### src/rtl/mod_symbol_sched.sv
// mod_symbol_sched
// ----------------
// Symbol scheduler for a simple ASK/FSK/PSK modulator. Accepts one data bit
// per symbol over a valid/ready handshake. It encodes the bit, together with
// the mode latched at that handshake, into a 10-bit control word for the
// downstream datapath register. Each word is held for exactly SYM_CYCLES
// clocks. If no bit is offered when a symbol ends, the block drives a zero
// word and drops back to idle. It also flags an underrun when that happens
// while enabled.
//
// Ports
//   clk         rising-edge clock
//   reset       synchronous, active-high; wins over everything
//   enable      permits acceptance of new bits
//   mode[1:0]   00 ASK, 01 FSK, 10 PSK, 11 reserved (encodes to 0)
//   bit_valid   bit_data is offered
//   bit_data    data bit to modulate
//   bit_ready   block accepts a bit this cycle (combinational)
//   ctrl_word   registered control word, changes only with ctrl_load
//   ctrl_load   registered one-cycle strobe marking a new ctrl_word
//   sym_active  registered, high while a symbol is in progress
//   underrun    registered one-cycle pulse: symbol ended with no bit ready
//
// SYM_CYCLES must lie in 2..65535; the hold counter is reloaded with
// SYM_CYCLES-2 and would wrap for smaller values.

module mod_symbol_sched #(
  parameter int unsigned SYM_CYCLES = 100,
  parameter logic [9:0]  FREQ0      = 10'd32,
  parameter logic [9:0]  FREQ1      = 10'd64,
  parameter logic [9:0]  PHASE_PI   = 10'd512,
  parameter logic [9:0]  AMP_ON     = 10'd1023
) (
  input  logic       clk,
  input  logic       reset,
  input  logic       enable,
  input  logic [1:0] mode,
  input  logic       bit_valid,
  input  logic       bit_data,
  output logic       bit_ready,
  output logic [9:0] ctrl_word,
  output logic       ctrl_load,
  output logic       sym_active,
  output logic       underrun
);

  localparam logic [1:0] ST_IDLE = 2'd0;
  localparam logic [1:0] ST_LOAD = 2'd1;
  localparam logic [1:0] ST_HOLD = 2'd2;

  localparam logic [1:0] MODE_ASK = 2'b00;
  localparam logic [1:0] MODE_FSK = 2'b01;
  localparam logic [1:0] MODE_PSK = 2'b10;

  // LOAD is the first cycle of a symbol and the final HOLD cycle (cnt==0) is
  // the last. The remaining SYM_CYCLES-2 cycles are counted down in HOLD.
  localparam logic [15:0] CNT_RELOAD = 16'(SYM_CYCLES - 2);

  logic [1:0]  state_q,      state_d;
  logic [15:0] cnt_q,        cnt_d;
  logic        bit_q,        bit_d;
  logic [1:0]  mode_q,       mode_d;
  logic [9:0]  ctrl_word_q,  ctrl_word_d;
  logic        ctrl_load_q,  ctrl_load_d;
  logic        sym_active_q, sym_active_d;
  logic        underrun_q,   underrun_d;

  logic        sym_end;
  logic        handshake;

  function automatic logic [9:0] encode(input logic b, input logic [1:0] m);
    logic [9:0] w;
    w = 10'd0;
    case (m)
      MODE_ASK: w = b ? AMP_ON   : 10'd0;
      MODE_FSK: w = b ? FREQ1    : FREQ0;
      MODE_PSK: w = b ? PHASE_PI : 10'd0;
      default:  w = 10'd0;
    endcase
    return w;
  endfunction

  // Last cycle of a symbol: the only point besides IDLE where a new bit can
  // be taken, which keeps back-to-back symbols exactly SYM_CYCLES apart.
  assign sym_end   = (state_q == ST_HOLD) && (cnt_q == 16'd0);
  assign bit_ready = !reset && enable && ((state_q == ST_IDLE) || sym_end);
  assign handshake = bit_valid && bit_ready;

  always_comb begin
    state_d      = state_q;
    cnt_d        = cnt_q;
    bit_d        = bit_q;
    mode_d       = mode_q;
    ctrl_word_d  = ctrl_word_q;
    ctrl_load_d  = 1'b0;
    sym_active_d = sym_active_q;
    underrun_d   = 1'b0;

    if (handshake) begin
      // The word is encoded from the incoming bit/mode at the handshake edge
      // so that it is already on ctrl_word during the LOAD cycle, one cycle
      // after the handshake. The latched copies then govern the rest of the
      // symbol, which is what makes mid-symbol mode changes invisible.
      state_d      = ST_LOAD;
      bit_d        = bit_data;
      mode_d       = mode;
      ctrl_word_d  = encode(bit_data, mode);
      ctrl_load_d  = 1'b1;
      sym_active_d = 1'b1;
    end else begin
      case (state_q)
        ST_IDLE: begin
          sym_active_d = 1'b0;
        end
        ST_LOAD: begin
          state_d      = ST_HOLD;
          cnt_d        = CNT_RELOAD;
          ctrl_word_d  = encode(bit_q, mode_q);
          sym_active_d = 1'b1;
        end
        ST_HOLD: begin
          if (cnt_q != 16'd0) begin
            cnt_d        = cnt_q - 16'd1;
            ctrl_word_d  = encode(bit_q, mode_q);
            sym_active_d = 1'b1;
          end else begin
            // Symbol over with nothing to follow: blank the output. It is
            // an underrun only if we were willing to take a bit.
            state_d      = ST_IDLE;
            ctrl_word_d  = 10'd0;
            ctrl_load_d  = 1'b1;
            sym_active_d = 1'b0;
            underrun_d   = enable;
          end
        end
        default: begin
          state_d      = ST_IDLE;
          sym_active_d = 1'b0;
        end
      endcase
    end
  end

  always_ff @(posedge clk) begin
    if (reset) begin
      state_q      <= ST_IDLE;
      cnt_q        <= 16'd0;
      bit_q        <= 1'b0;
      mode_q       <= 2'b00;
      ctrl_word_q  <= 10'd0;
      ctrl_load_q  <= 1'b0;
      sym_active_q <= 1'b0;
      underrun_q   <= 1'b0;
    end else begin
      state_q      <= state_d;
      cnt_q        <= cnt_d;
      bit_q        <= bit_d;
      mode_q       <= mode_d;
      ctrl_word_q  <= ctrl_word_d;
      ctrl_load_q  <= ctrl_load_d;
      sym_active_q <= sym_active_d;
      underrun_q   <= underrun_d;
    end
  end

  assign ctrl_word  = ctrl_word_q;
  assign ctrl_load  = ctrl_load_q;
  assign sym_active = sym_active_q;
  assign underrun   = underrun_q;

endmodule
### config.mk
export PLATFORM = ihp-sg13g2
export DESIGN_NAME = mod_symbol_sched
export DESIGN_NICKNAME = d
export VERILOG_FILES = /design/src/rtl/mod_symbol_sched.sv
export SDC_FILE = /design/constraint.sdc
export NUM_CORES = 1
export LEC_CHECK = 0
export ABC_AREA = 1
export BUFFER_PORTS_ARGS = -buffer_cell sg13g2_buf_2
export CORE_UTILIZATION = 30
export DETAILED_ROUTE_END_ITERATION = 10
export GPL_TIMING_DRIVEN = 0
export PLACE_DENSITY = 0.55
export SETUP_SLACK_MARGIN = 0.2
export SLEW_MARGIN = 20
export SYNTH_ARGS = -nofsm -noshare
export SYNTH_HDL_FRONTEND = slang
export SYNTH_SLANG_ARGS = --single-unit
### constraint.sdc
create_clock -name clk -period 5.8 [get_ports clk]
set_input_delay 0.87 -clock clk [delete_from_list [all_inputs] [get_ports clk]]
set_output_delay 0.87 -clock clk [all_outputs]
set_load 0.02 [all_outputs]
== Word level (Yosys, flattened, before mapping) ==
Cells that the tools add are included.

* Flip-flop bits (word level): 34
* Input bits: 7
* Output and inout bits: 14
* Word-level logic and storage cells: 63

* Add/subtract/negate cells: 1
* Eq/ne operators: 10
* Mux-type cells: 22
* Bitwise logic cells: 3
* Reduce and logical (&&, ||, !) cells: 18

{| class="wikitable"
|+ Operators with widths
! operator !! count
|-
| two-way mux 10 bit || 6
|-
| case mux 10 bit (3 select lines) || 2
|-
| case mux 16 bit (2 select lines) || 1
|-
| case mux 10 bit (2 select lines) || 1
|-
| zero test 16 bit || 1
|-
| two-way mux 16 bit || 1
|-
| nonzero test 16 bit || 1
|-
| subtractor 16 x 1 -> 16 bit (second input constant) || 1
|-
| two-way mux 7 bit || 2
|-
| == test 2 x 1 -> 1 bit (second input constant) || 3
|-
| == test 2 bit (second input constant) || 3
|-
| zero test 2 bit || 3
|-
| two-way mux 1 bit || 6
|-
| case mux 2 bit (3 select lines) || 1
|-
| logical AND 1 bit || 4
|-
| != test 2 bit (second input constant) || 2
|-
| AND reduction 2 bit || 2
|-
| OR reduction 4 bit || 1
|-
| != test 3 bit (second input constant) || 1
|-
| inverter 1 bit || 3
|-
| AND reduction 3 bit || 1
|-
| nonzero test 3 bit || 1
|-
| two-way mux 2 bit || 1
|-
| != test 2 x 1 -> 1 bit (second input constant) || 1
|-
| other kinds (5) || 5
|}

== Longest topological paths before layout ==
Gate-level depths: netlist (run 1).

* Depth after elaboration: 7
* Depth in mapped cells: 16
* Mapped depth without buffers: 16

== Least setup slack after synthesis (run 1) ==
Ideal clock, no wire load.

* Kind: register to output
* Start: register cnt_q[0]
* End: output bit_ready
* Arrival: 1.425 ns
* Data required time: 4.930 ns
* Setup slack: 3.505 ns
* Stages on the path, launching flop included: 11
* Buffers on the path: 0
* Cell sequence: dfrbpq_1 -> nor2_2 -> nand3_1 -> nor3_2 -> nand3_1 -> nor3_2 -> nand3_1 -> nor3_2 -> nand3_1 -> nand2_1 -> and2_1

* Cells in the longest elaborated chain, start to end: 4

{| class="wikitable"
|+ Ends and longest elaborated chain
! what !! line !! text
|-
| start: declaration || 60 || <nowiki>logic [15:0] cnt_q, cnt_d;</nowiki>
|-
| start signal: assignment || 156 || <nowiki>cnt_q <= cnt_d;</nowiki>
|-
| zero test 16 bit || 85 || <nowiki>assign sym_end = (state_q == ST_HOLD) && (cnt_q == 16'd0);</nowiki>
|-
| logical AND 1 bit || 85 ||
|-
| logical OR 1 bit || 86 || <nowiki>assign bit_ready = !reset && enable && ((state_q == ST_IDLE) || sym_end);</nowiki>
|-
| logical AND 1 bit || 86 ||
|-
| end: declaration || 40 || <nowiki>output logic bit_ready,</nowiki>
|}

No other way between the ends.

== Worst setup path after layout (run 1) ==
Ends and elaborated chain as after synthesis.

==> flow_metrics.tcl, run 1 <==
set metrics [dict create \
    ctsResizeCount 0 \
    metal3_usage_pct 6.31 \
    maxCapViolations 0 \
    regToRegEndpoint "cnt_q[15]$_SDFFE_PP0P_" \
    num_rows 24 \
    drt-initial-drc-count 47 \
    yosysWarnings 1 \
    port_buffers 20 \
    cts_tree "built" \
    wire_per_inst_um 18.4 \
    top_usage_layer "Metal2" \
    grtUsagemetal2_pct 9.48 \
    grt_overflow 0 \
    p_per_area_nw_per_um2 132 \
    crit_fanout 4 \
    hold_class "register to register" \
    seqCellArea_um2 1370 \
    h-tree-depth 2 \
    chipHeight_um 129 \
    rrSetupSlack_ps 3420 \
    core_area_um2 8490 \
    crit_arrival_ps 1970 \
    slew_violations 0 \
    synth_cell_types 22 \
    clock_latency_ps 200 \
    max-clock-path-buffers 2 \
    synth_most_common_cell "dfrbpq_1" \
    hold_end "cnt_q[15]$_SDFFE_PP0P_" \
    use_metal4_pct 0 \
    syn-instance-count 182 \
    clk_pin_slew_worst_paths_ps 50 \
    avgSynthCellArea_um2 14.6 \
    gr-usage-all-layers_pct 3.86 \
    routed_wl_mm 4.39 \
    post_cts.repair.setup_buffers 0 \
    hp-start "cnt_q[15]$_SDFFE_PP0P_" \
    drc 0 \
    gp_congestion 0.488 \
    hold_buffers 0 \
    status "finished, final reports clean" \
    vias_per_cell 5.11 \
    grt_max_degree 9 \
    cts-buffers-inserted 5 \
    ys_ff_latch 28 \
    dp_hpwl_mm 3.44 \
    worstSetupStartpointType "register" \
    dieArea_um2 16700 \
    crit-reg2reg-launch "cnt_q[0]$_SDFFE_PP0P_" \
    synth_top_area_cell "dfrbpq_1" \
    syn_to_final_growth_pct 18.3 \
    fillers 582 \
    num_io_pins 21 \
    nets 248 \
    period_minus_slack_ps 2840 \
    rsz0062_at_grt "no" \
    grt_pass1_wl_mm 7.08 \
    fmax_ghz 0.352 \
    holdPathStages 2 \
    metal4_length_um 42 \
    wl_metal3_mm 1.86 \
    p_leak_nw 338 \
    multi_input_area_um2 1050 \
    synth_top_area_share_pct 51.5 \
    crit_type "register to output pin" \
    cts_root_buffer "buf_4" \
    vias 1221 \
    ys_seq_area_share_pct 51.5 \
    reg2reg_depth 15 \
    nWellTaps 0 \
    cp.required_ps 4930 \
    fin_area_um2 3150 \
    ant_nets 0 \
    critPathCaptureType "output pin" \
    finalClockSkew_ps 5.34 \
    cts_sinks 28 \
    die-width_um 129 \
    post_dp_cell_area_um2 3080 \
    first_global_vias 1263 \
    ir_worst_vdd_uv 544 \
    max_slew.worst_pin.slew_ps 217 \
    drt_pass1_iterations 4 \
    fin_crit_sh_pct 49.0 \
    synthFlopType "dfrbpq_1" \
    synthesis.area_um2 2660 \
    metal2_length_mm 2.49 \
    finalSetupViolCount 0 \
    synth_area_leaders "dfrbpq_1 52%, a21oi_1 7.5%, o21ai_1 7.2%" \
    layout-drive-gt1-share_pct 16.3 \
    setup_tns_ps 0 \
    drv_fanout 0 \
    synth_commonest_cells "28 x dfrbpq_1, 22 x a21oi_1, 22 x inv_1, 21 x nand2_1, 21 x o21ai_1" \
    slew-limit-headroom_pct 91.3 \
    initial_core_util_pct 31.3 \
    n_antenna_cell 0 \
    finalHoldViolations 0 \
    antenna_found_initial 0 \
]
## cell usage in the layout, fill, tap and decap left out, drive strengths merged, types with 3 or more instances in the layout
| cell type | instances |
|---|---|
| buf | 42 |
| nand2 | 21 |
| o21ai | 21 |
| tiehi | 28 |
| xnor2 | 3 |
| nor3 | 6 |
| a21oi | 22 |
| dfrbpq | 28 |
| nand3 | 9 |
| nor2 | 22 |
| nand2b | 3 |
| nor2b | 7 |
| inv | 24 |
## per-stage QoR
stage / std cells / setup slack [ps] / total power (W) / util (%) / hold slack [ps]
floorplan: 209 / 3500 / 0.000329 / - / 258
global placement: 229 / 3160 / 0.000347 / 35.8 / 268
detailed placement: 234 / 3150 / 0.000349 / 36.2 / 272
CTS: 239 / 2920 / 0.000421 / 37.1 / 287
global route: 239 / 2690 / 0.000436 / 37.1 / 304
finish: 239 / 2960 / 0.000417 / 37.1 / 285
## critical path, stage by stage, from the launching register on
cell and delay, ps:
dfrbpq_1 210, nor2_2 100, nand3_1 200, nor3_2 150
nand3_1 190, nor3_2 190, nand3_1 180, nor3_2 150
nand3_1 130, nand2_1 70, and2_1 100, buf_2 100
## per-layer routing
layer	share of wire, %	vias up
Metal5	0.068	-
Metal4	0.96	2
Metal3	42	15
Metal2	57	512
Metal1	-	692
## layout make-up
class                   instances  share of cell area [%]
plain buffers                  12                    3.11
clock buffers                   5                    2.31
inverters                      24                    4.27
multi-input cells             117                    33.4
flip-flops and latches         28                    43.6
tie cells                      28                    6.46
repair buffers                 25                    6.92
## how the worst max path moves through the flow
stage                                from   endpoint  slack, ps  cells after the start
floorplan           cnt_q[0]$_SDFFE_PP0P_  bit_ready       3500                     10
global placement    cnt_q[0]$_SDFFE_PP0P_  bit_ready       3160                     11
detailed placement  cnt_q[0]$_SDFFE_PP0P_  bit_ready       3150                     11
CTS                 cnt_q[0]$_SDFFE_PP0P_  bit_ready       2920                     11
global route        cnt_q[0]$_SDFFE_PP0P_  bit_ready       2690                     11
finish              cnt_q[0]$_SDFFE_PP0P_  bit_ready       2960                     11
## logic make-up (layout without fill, tap and decap cells)
logic type,Yosys count,after routing,share of synthesized area [%]
flops,28,28,51.5
compound gates,44,44,15.2
xor+xnor,3,3,1.64
simple gates,70,70,22.6
buf+inv,36,66,8.73
other cells,1,28,0.273
## flip-flops by register name, summed over array words and instances, names as in the netlist
register    flops
ctrl_load       1
mode_q          2
bit_q           1
cnt_q          16
sym_active      1
state_q         2
underrun        1
ctrl_word       4
## where the power goes
group	internal, W	switching (W)
sequential	0.000275	0.00000412
combinational	0.0000244	0.0000414
clock	0.0000319	0.0000402
total	0.000331	0.0000858
No activity file was read; power rests on OpenSTA's default activity.
==> run 2, diff against run 1 <==
--- a/config.mk
+++ b/config.mk
@@ -10,7 +10,7 @@
 export CORE_UTILIZATION = 30
 export DETAILED_ROUTE_END_ITERATION = 10
 export GPL_TIMING_DRIVEN = 0
-export PLACE_DENSITY = 0.55
+export PLACE_DENSITY = 0.57
 export SETUP_SLACK_MARGIN = 0.2
 export SLEW_MARGIN = 20
 export SYNTH_ARGS = -nofsm -noshare
==> constraint.sdc (replaced) <==
create_clock -name clk -period 2.45 [get_ports clk]
set_input_delay 0.3675 -clock clk [delete_from_list [all_inputs] [get_ports clk]]
set_output_delay 0.3675 -clock clk [all_outputs]
set_load 0.02 [all_outputs]
==> flow_metrics.tcl, run 2 (synthesis results as in run 1) <==
set metrics [dict create \
    rsz0062_at_grt "no" \
    nWellTaps 0 \
    crit_type "register to output pin" \
    vias_per_cell 5.15 \
    h-tree-depth 2 \
    hold_buffers 0 \
    mostFrequentLayoutCells "28 x tiehi, 27 x dfrbpq_1, 25 x buf_1, 23 x buf_2" \
    p_int_w 0.000803 \
    drt-initial-drc-count 49 \
    routed_wl_mm 4.47 \
    finalSetupViolCount 0 \
    final_common_cell "tiehi" \
    largest_register_ffs 16 \
    syn_to_final_growth_pct 22.4 \
    fmax_ghz 0.472 \
    layout-drive-gt1-share_pct 17.1 \
    hold_class "register to register" \
    metal2_length_mm 2.51 \
    drv_fanout 0 \
    nets 261 \
    p_total_w 0.00102 \
    clock_latency_ps 200 \
    ir_worst_vdd_uv 2620 \
    ant_nets 0 \
    max-clock-path-buffers 2 \
    p_leak_nw 333 \
    finalClockSkew_ps 3.66 \
    utilization_pct 38.4 \
    regMostFlops "cnt_q" \
    p_sw_w 0.000212 \
    grt_pass1_wl_mm 6.90 \
    p_sw_share_pct 20.9 \
    die-width_um 129 \
    chipHeight_um 129 \
    seq_power_share_pct 65.0 \
    critPathCaptureType "output pin" \
    antenna_found_initial 0 \
    gp_congestion 0.466 \
    drt_pass1_iterations 4 \
    period_minus_slack_ps 2120 \
    finalHoldViolations 0 \
    maxCapViolations 0 \
    initial_core_util_pct 31.3 \
    pwr-share-comb_pct 18.2 \
    grt_overflow 0 \
    drc 0 \
    metal3_usage_pct 6.14 \
    gr-usage-all-layers_pct 3.78 \
    cts_sinks 28 \
    wire_per_inst_um 17.7 \
    cts-buffers-inserted 5 \
    slew-limit-headroom_pct 91.6 \
    n_antenna_cell 0 \
    cts_root_buffer "buf_4" \
    crit_fanout 4 \
    metal4_length_um 42 \
    crit_arrival_ps 1750 \
    slew_violations 0 \
    dp_hpwl_mm 3.39 \
    cp.required_ps 2080 \
    status "finished, final reports clean" \
    core_area_um2 8490 \
    vias 1298 \
    dieArea_um2 16700 \
    clk_pin_slew_worst_paths_ps 50 \
    grtUsagemetal2_pct 9.37 \
    top_usage_layer "Metal2" \
    grt_max_degree 9 \
    use_metal4_pct 0 \
    port_buffers 20 \
    wl_metal3_mm 1.92 \
    worstSetupStartpointType "register" \
    first_global_vias 1200 \
    num_io_pins 21 \
    cts_tree "built" \
    fin_crit_sh_pct 86.4 \
    p_per_area_nw_per_um2 312 \
    max_slew.worst_pin.slew_ps 210 \
    pwr-share-clk_pct 16.8 \
    setup_tns_ps 0 \
    num_rows 24 \
]
==> run 2: area by class of cell <==
type | instances | area, um^2
plain buffers | 12 | 98.0
repair buffers | 38 | 321
flip-flops and latches | 28 | 1370
tie cells | 28 | 203
clock buffers | 5 | 72.6
multi-input cells | 117 | 1050
fillers | 577 | 5230
inverters | 24 | 134
==> run 2: layer usage <==
layer	up-vias	share of wire (%)
Metal4	0	0.94
Metal1	722	-
Metal3	10	43
Metal5	-	0
Metal2	566	56
==> run 2: critical path, stage by stage, from the launching register on <==
cell      delay (ps)
dfrbpq_1         200
nor2_2           100
nand3_1          130
nor3_2           140
nand3_1          130
nor3_2           150
nand3_1          160
nor3_2           150
nand3_1          150
nand2_2           50
and2_1            90
buf_2            100
==> run 2: path summary, 6_finish.rpt <==
check	start	endpoint	slack [ps]	cells past startpoint
hold reg to reg	cnt_q[15]$_SDFFE_PP0P_	cnt_q[15]$_SDFFE_PP0P_	280	2
hold / removal	cnt_q[15]$_SDFFE_PP0P_	cnt_q[15]$_SDFFE_PP0P_	280	2
setup reg to reg	cnt_q[1]$_SDFFE_PP0P_	ctrl_word[8]$_SDFFE_PP0P_	370	16
setup / recovery	cnt_q[1]$_SDFFE_PP0P_	bit_ready	330	11
==> run 2: through the flow <==
stage | area (um^2) | hold WS, ps | setup WS [ps] | cells
after CTS | 3170 | 289 | 231 | 242
after floorplan | 2860 | 258 | 570 | 209
final | 3260 | 282 | 332 | 252
after global routing | 3260 | 307 | 146 | 252
after global placement | 3040 | 270 | 274 | 229
after detailed placement | 3080 | 275 | 86.2 | 234
==> run 2: power by group through the flow <==
stage,sequential [W],combinational (W),clock [W]
floorplan,0.000672,0.000108,0
global placement,0.000669,0.000152,0
detailed placement,0.000669,0.000156,0
CTS,0.000660,0.000164,0.000180
global route,0.000661,0.000207,0.000193
finish,0.000660,0.000185,0.000171
==> run 2: timing repair <==
action                     CTS  global route
setup endpoints to repair   16            20
setup buffers                3            10
pin swaps                    3             9
resized for setup            0             5
==> run 3, diff against run 2 <==
--- a/config.mk
+++ b/config.mk
@@ -11,6 +11,7 @@
 export DETAILED_ROUTE_END_ITERATION = 10
 export GPL_TIMING_DRIVEN = 0
 export PLACE_DENSITY = 0.57
+export REMOVE_ABC_BUFFERS = 1
 export SETUP_SLACK_MARGIN = 0.2
 export SLEW_MARGIN = 20
 export SYNTH_ARGS = -nofsm -noshare
==> flow_metrics.tcl, run 3 (synthesis results as in run 1) <==
set metrics [dict create \
    vias 1359 \
    startpoint "cnt_q[1]$_SDFFE_PP0P_" \
    nWellTaps 0 \
    slew-limit-headroom_pct 91.0 \
    max_slew.worst_pin.slew_ps 225 \
    pwr-share-comb_pct 21.7 \
    max-clock-path-buffers 2 \
    slowest_delay_ps 200 \
    drt-initial-drc-count 72 \
    crit_arrival_ps 2410 \
    critPathCaptureType "register" \
    cts_sinks 28 \
    drv_fanout 0 \
    maxCapViolations 0 \
    wire_per_inst_um 18.3 \
    layout-drive-gt1-share_pct 17.2 \
    clock_latency_ps 200 \
    p_sw_share_pct 22.0 \
    vias_per_cell 5.07 \
    clk_pin_slew_worst_paths_ps 50 \
    dieArea_um2 16700 \
    mostFrequentLayoutCells "40 x buf_1, 28 x tiehi, 26 x dfrbpq_1, 23 x buf_2" \
    routed_wl_mm 4.91 \
    cts_root_buffer "buf_4" \
    cts_tree "built" \
    path_common_cell "buf_1" \
    initial_core_util_pct 31.3 \
    p_total_w 0.00107 \
    ir_worst_vdd_uv 2100 \
    p_sw_w 0.000235 \
    crit_chain "nor2_2 > nand3_1 > nor3_2 > nand3_1 > nor3_2 > buf_1 > buf_1 > buf_1 > buf_1 > buf_1 > buf_1 > buf_1 > buf_1 > buf_1 > buf_1 > buf_1 > buf_1 > buf_1 > buf_1 > buf_1 > buf_1 > buf_1 > o21ai_1 > a21oi_1" \
    fin_area_um2 3400 \
    grt_pass1_wl_mm 6.94 \
    slowest_stage "dfrbpq_2" \
    chipHeight_um 129 \
    slew_violations 0 \
    cts-buffers-inserted 5 \
    status "finished, final reports clean" \
    regMostFlops "cnt_q" \
    dp_hpwl_mm 3.32 \
    fmax_ghz 0.428 \
    h-tree-depth 2 \
    syn_to_final_growth_pct 27.7 \
    port_buffers 20 \
    hp-start "cnt_q[15]$_SDFFE_PP0P_" \
    largest_register_ffs 16 \
    p_leak_nw 327 \
    finalSetupViolCount 0 \
    finalHoldViolations 0 \
    post_dp_cell_area_um2 3010 \
    gp_congestion 0.533 \
    fin_crit_sh_pct 95.3 \
    die-width_um 129 \
    pwr-share-clk_pct 16.3 \
    drc 0 \
    num_io_pins 21 \
    gr-usage-all-layers_pct 3.83 \
    worstSetupStartpointType "register" \
    grt_max_degree 9 \
    crit_fanout 4 \
    finalClockSkew_ps 2.00 \
    crit-reg2reg-launch "cnt_q[1]$_SDFFE_PP0P_" \
    antenna_found_initial 0 \
    seq_power_share_pct 62.0 \
    cp.required_ps 2530 \
    grt_overflow 0 \
    ant_nets 0 \
    nets 277 \
    core_area_um2 8490 \
    fillers 561 \
    crit_type "register to register" \
    p_per_area_nw_per_um2 314 \
    hold_class "register to register" \
    rsz0062_at_grt "yes" \
    final_common_cell "buf_1" \
    n_antenna_cell 0 \
    period_minus_slack_ps 2340 \
    drt_pass1_iterations 4 \
    first_global_vias 1239 \
    p_int_w 0.000831 \
    num_rows 24 \
]
## run 3: changes by cell type in the layout (fill, tap and decap cells not counted), sizes merged
| cell | delta |
|---|---|
| buf | +16 |
## run 3: power by group through the flow
stage                     combinational, W  sequential, W  clock, W
after floorplan                  0.0000927       0.000678         0
after global placement            0.000143       0.000669         0
after detailed placement          0.000149       0.000669         0
after CTS                         0.000157       0.000660  0.000182
after global routing              0.000255       0.000662  0.000198
final                             0.000231       0.000661  0.000174
## run 3: area by class of cell
type	count	area (um^2)	area share (%)
tie cells	28	203	5.98
inverters	24	138	4.06
flip-flops and latches	28	1380	40.5
repair buffers	66	552	16.2
multi-input cells	117	1060	31.1
clock buffers	5	72.6	2.14
## run 3: what timing repair did
action,4_1_cts,5_1_grt
pin swaps,3,14
setup buffers,3,34
hold buffers,0,0
endpoints found under the setup margin,21,21
resized for setup,1,13
## run 3: final timing paths
path / slack [ps] / depth (start not counted) / to
max reg2reg: 110 / 24 / cnt_q[9]$_SDFFE_PP0P_
min: 290 / 2 / cnt_q[15]$_SDFFE_PP0P_
min reg2reg: 290 / 2 / cnt_q[15]$_SDFFE_PP0P_
max: 110 / 24 / cnt_q[9]$_SDFFE_PP0P_
## run 3: routing by layer
metal / routed length, um / global-route usage (%) / vias to the layer above
Metal1: - / - / 751
Metal2: 2630 / 8.82 / 585
Metal3: 2120 / 6.73 / 23
Metal4: 165 / 0 / 0
Metal5: 0 / 0 / -
## run 3: through the flow
stage	utilization [%]	hold WS (ps)	std cells	TNS, ps	worst slack (ps)
after floorplan	-	256	197	0	302
after global placement	34.6	270	217	-818	-197
after detailed placement	35.4	274	226	0	29.3
after CTS	36.5	290	234	0	217
after global routing	40.0	298	268	-46.1	-46.1
final	40.0	286	268	0	114
## run 3: worst max-delay path: cells and delay by family (launching register included)
| kind | cells | cell delay, ps |
|---|---|---|
| compound gates | 2 | 120 |
| buf+inv | 17 | 1170 |
| flops | 1 | 200 |
| simple gates | 5 | 730 |
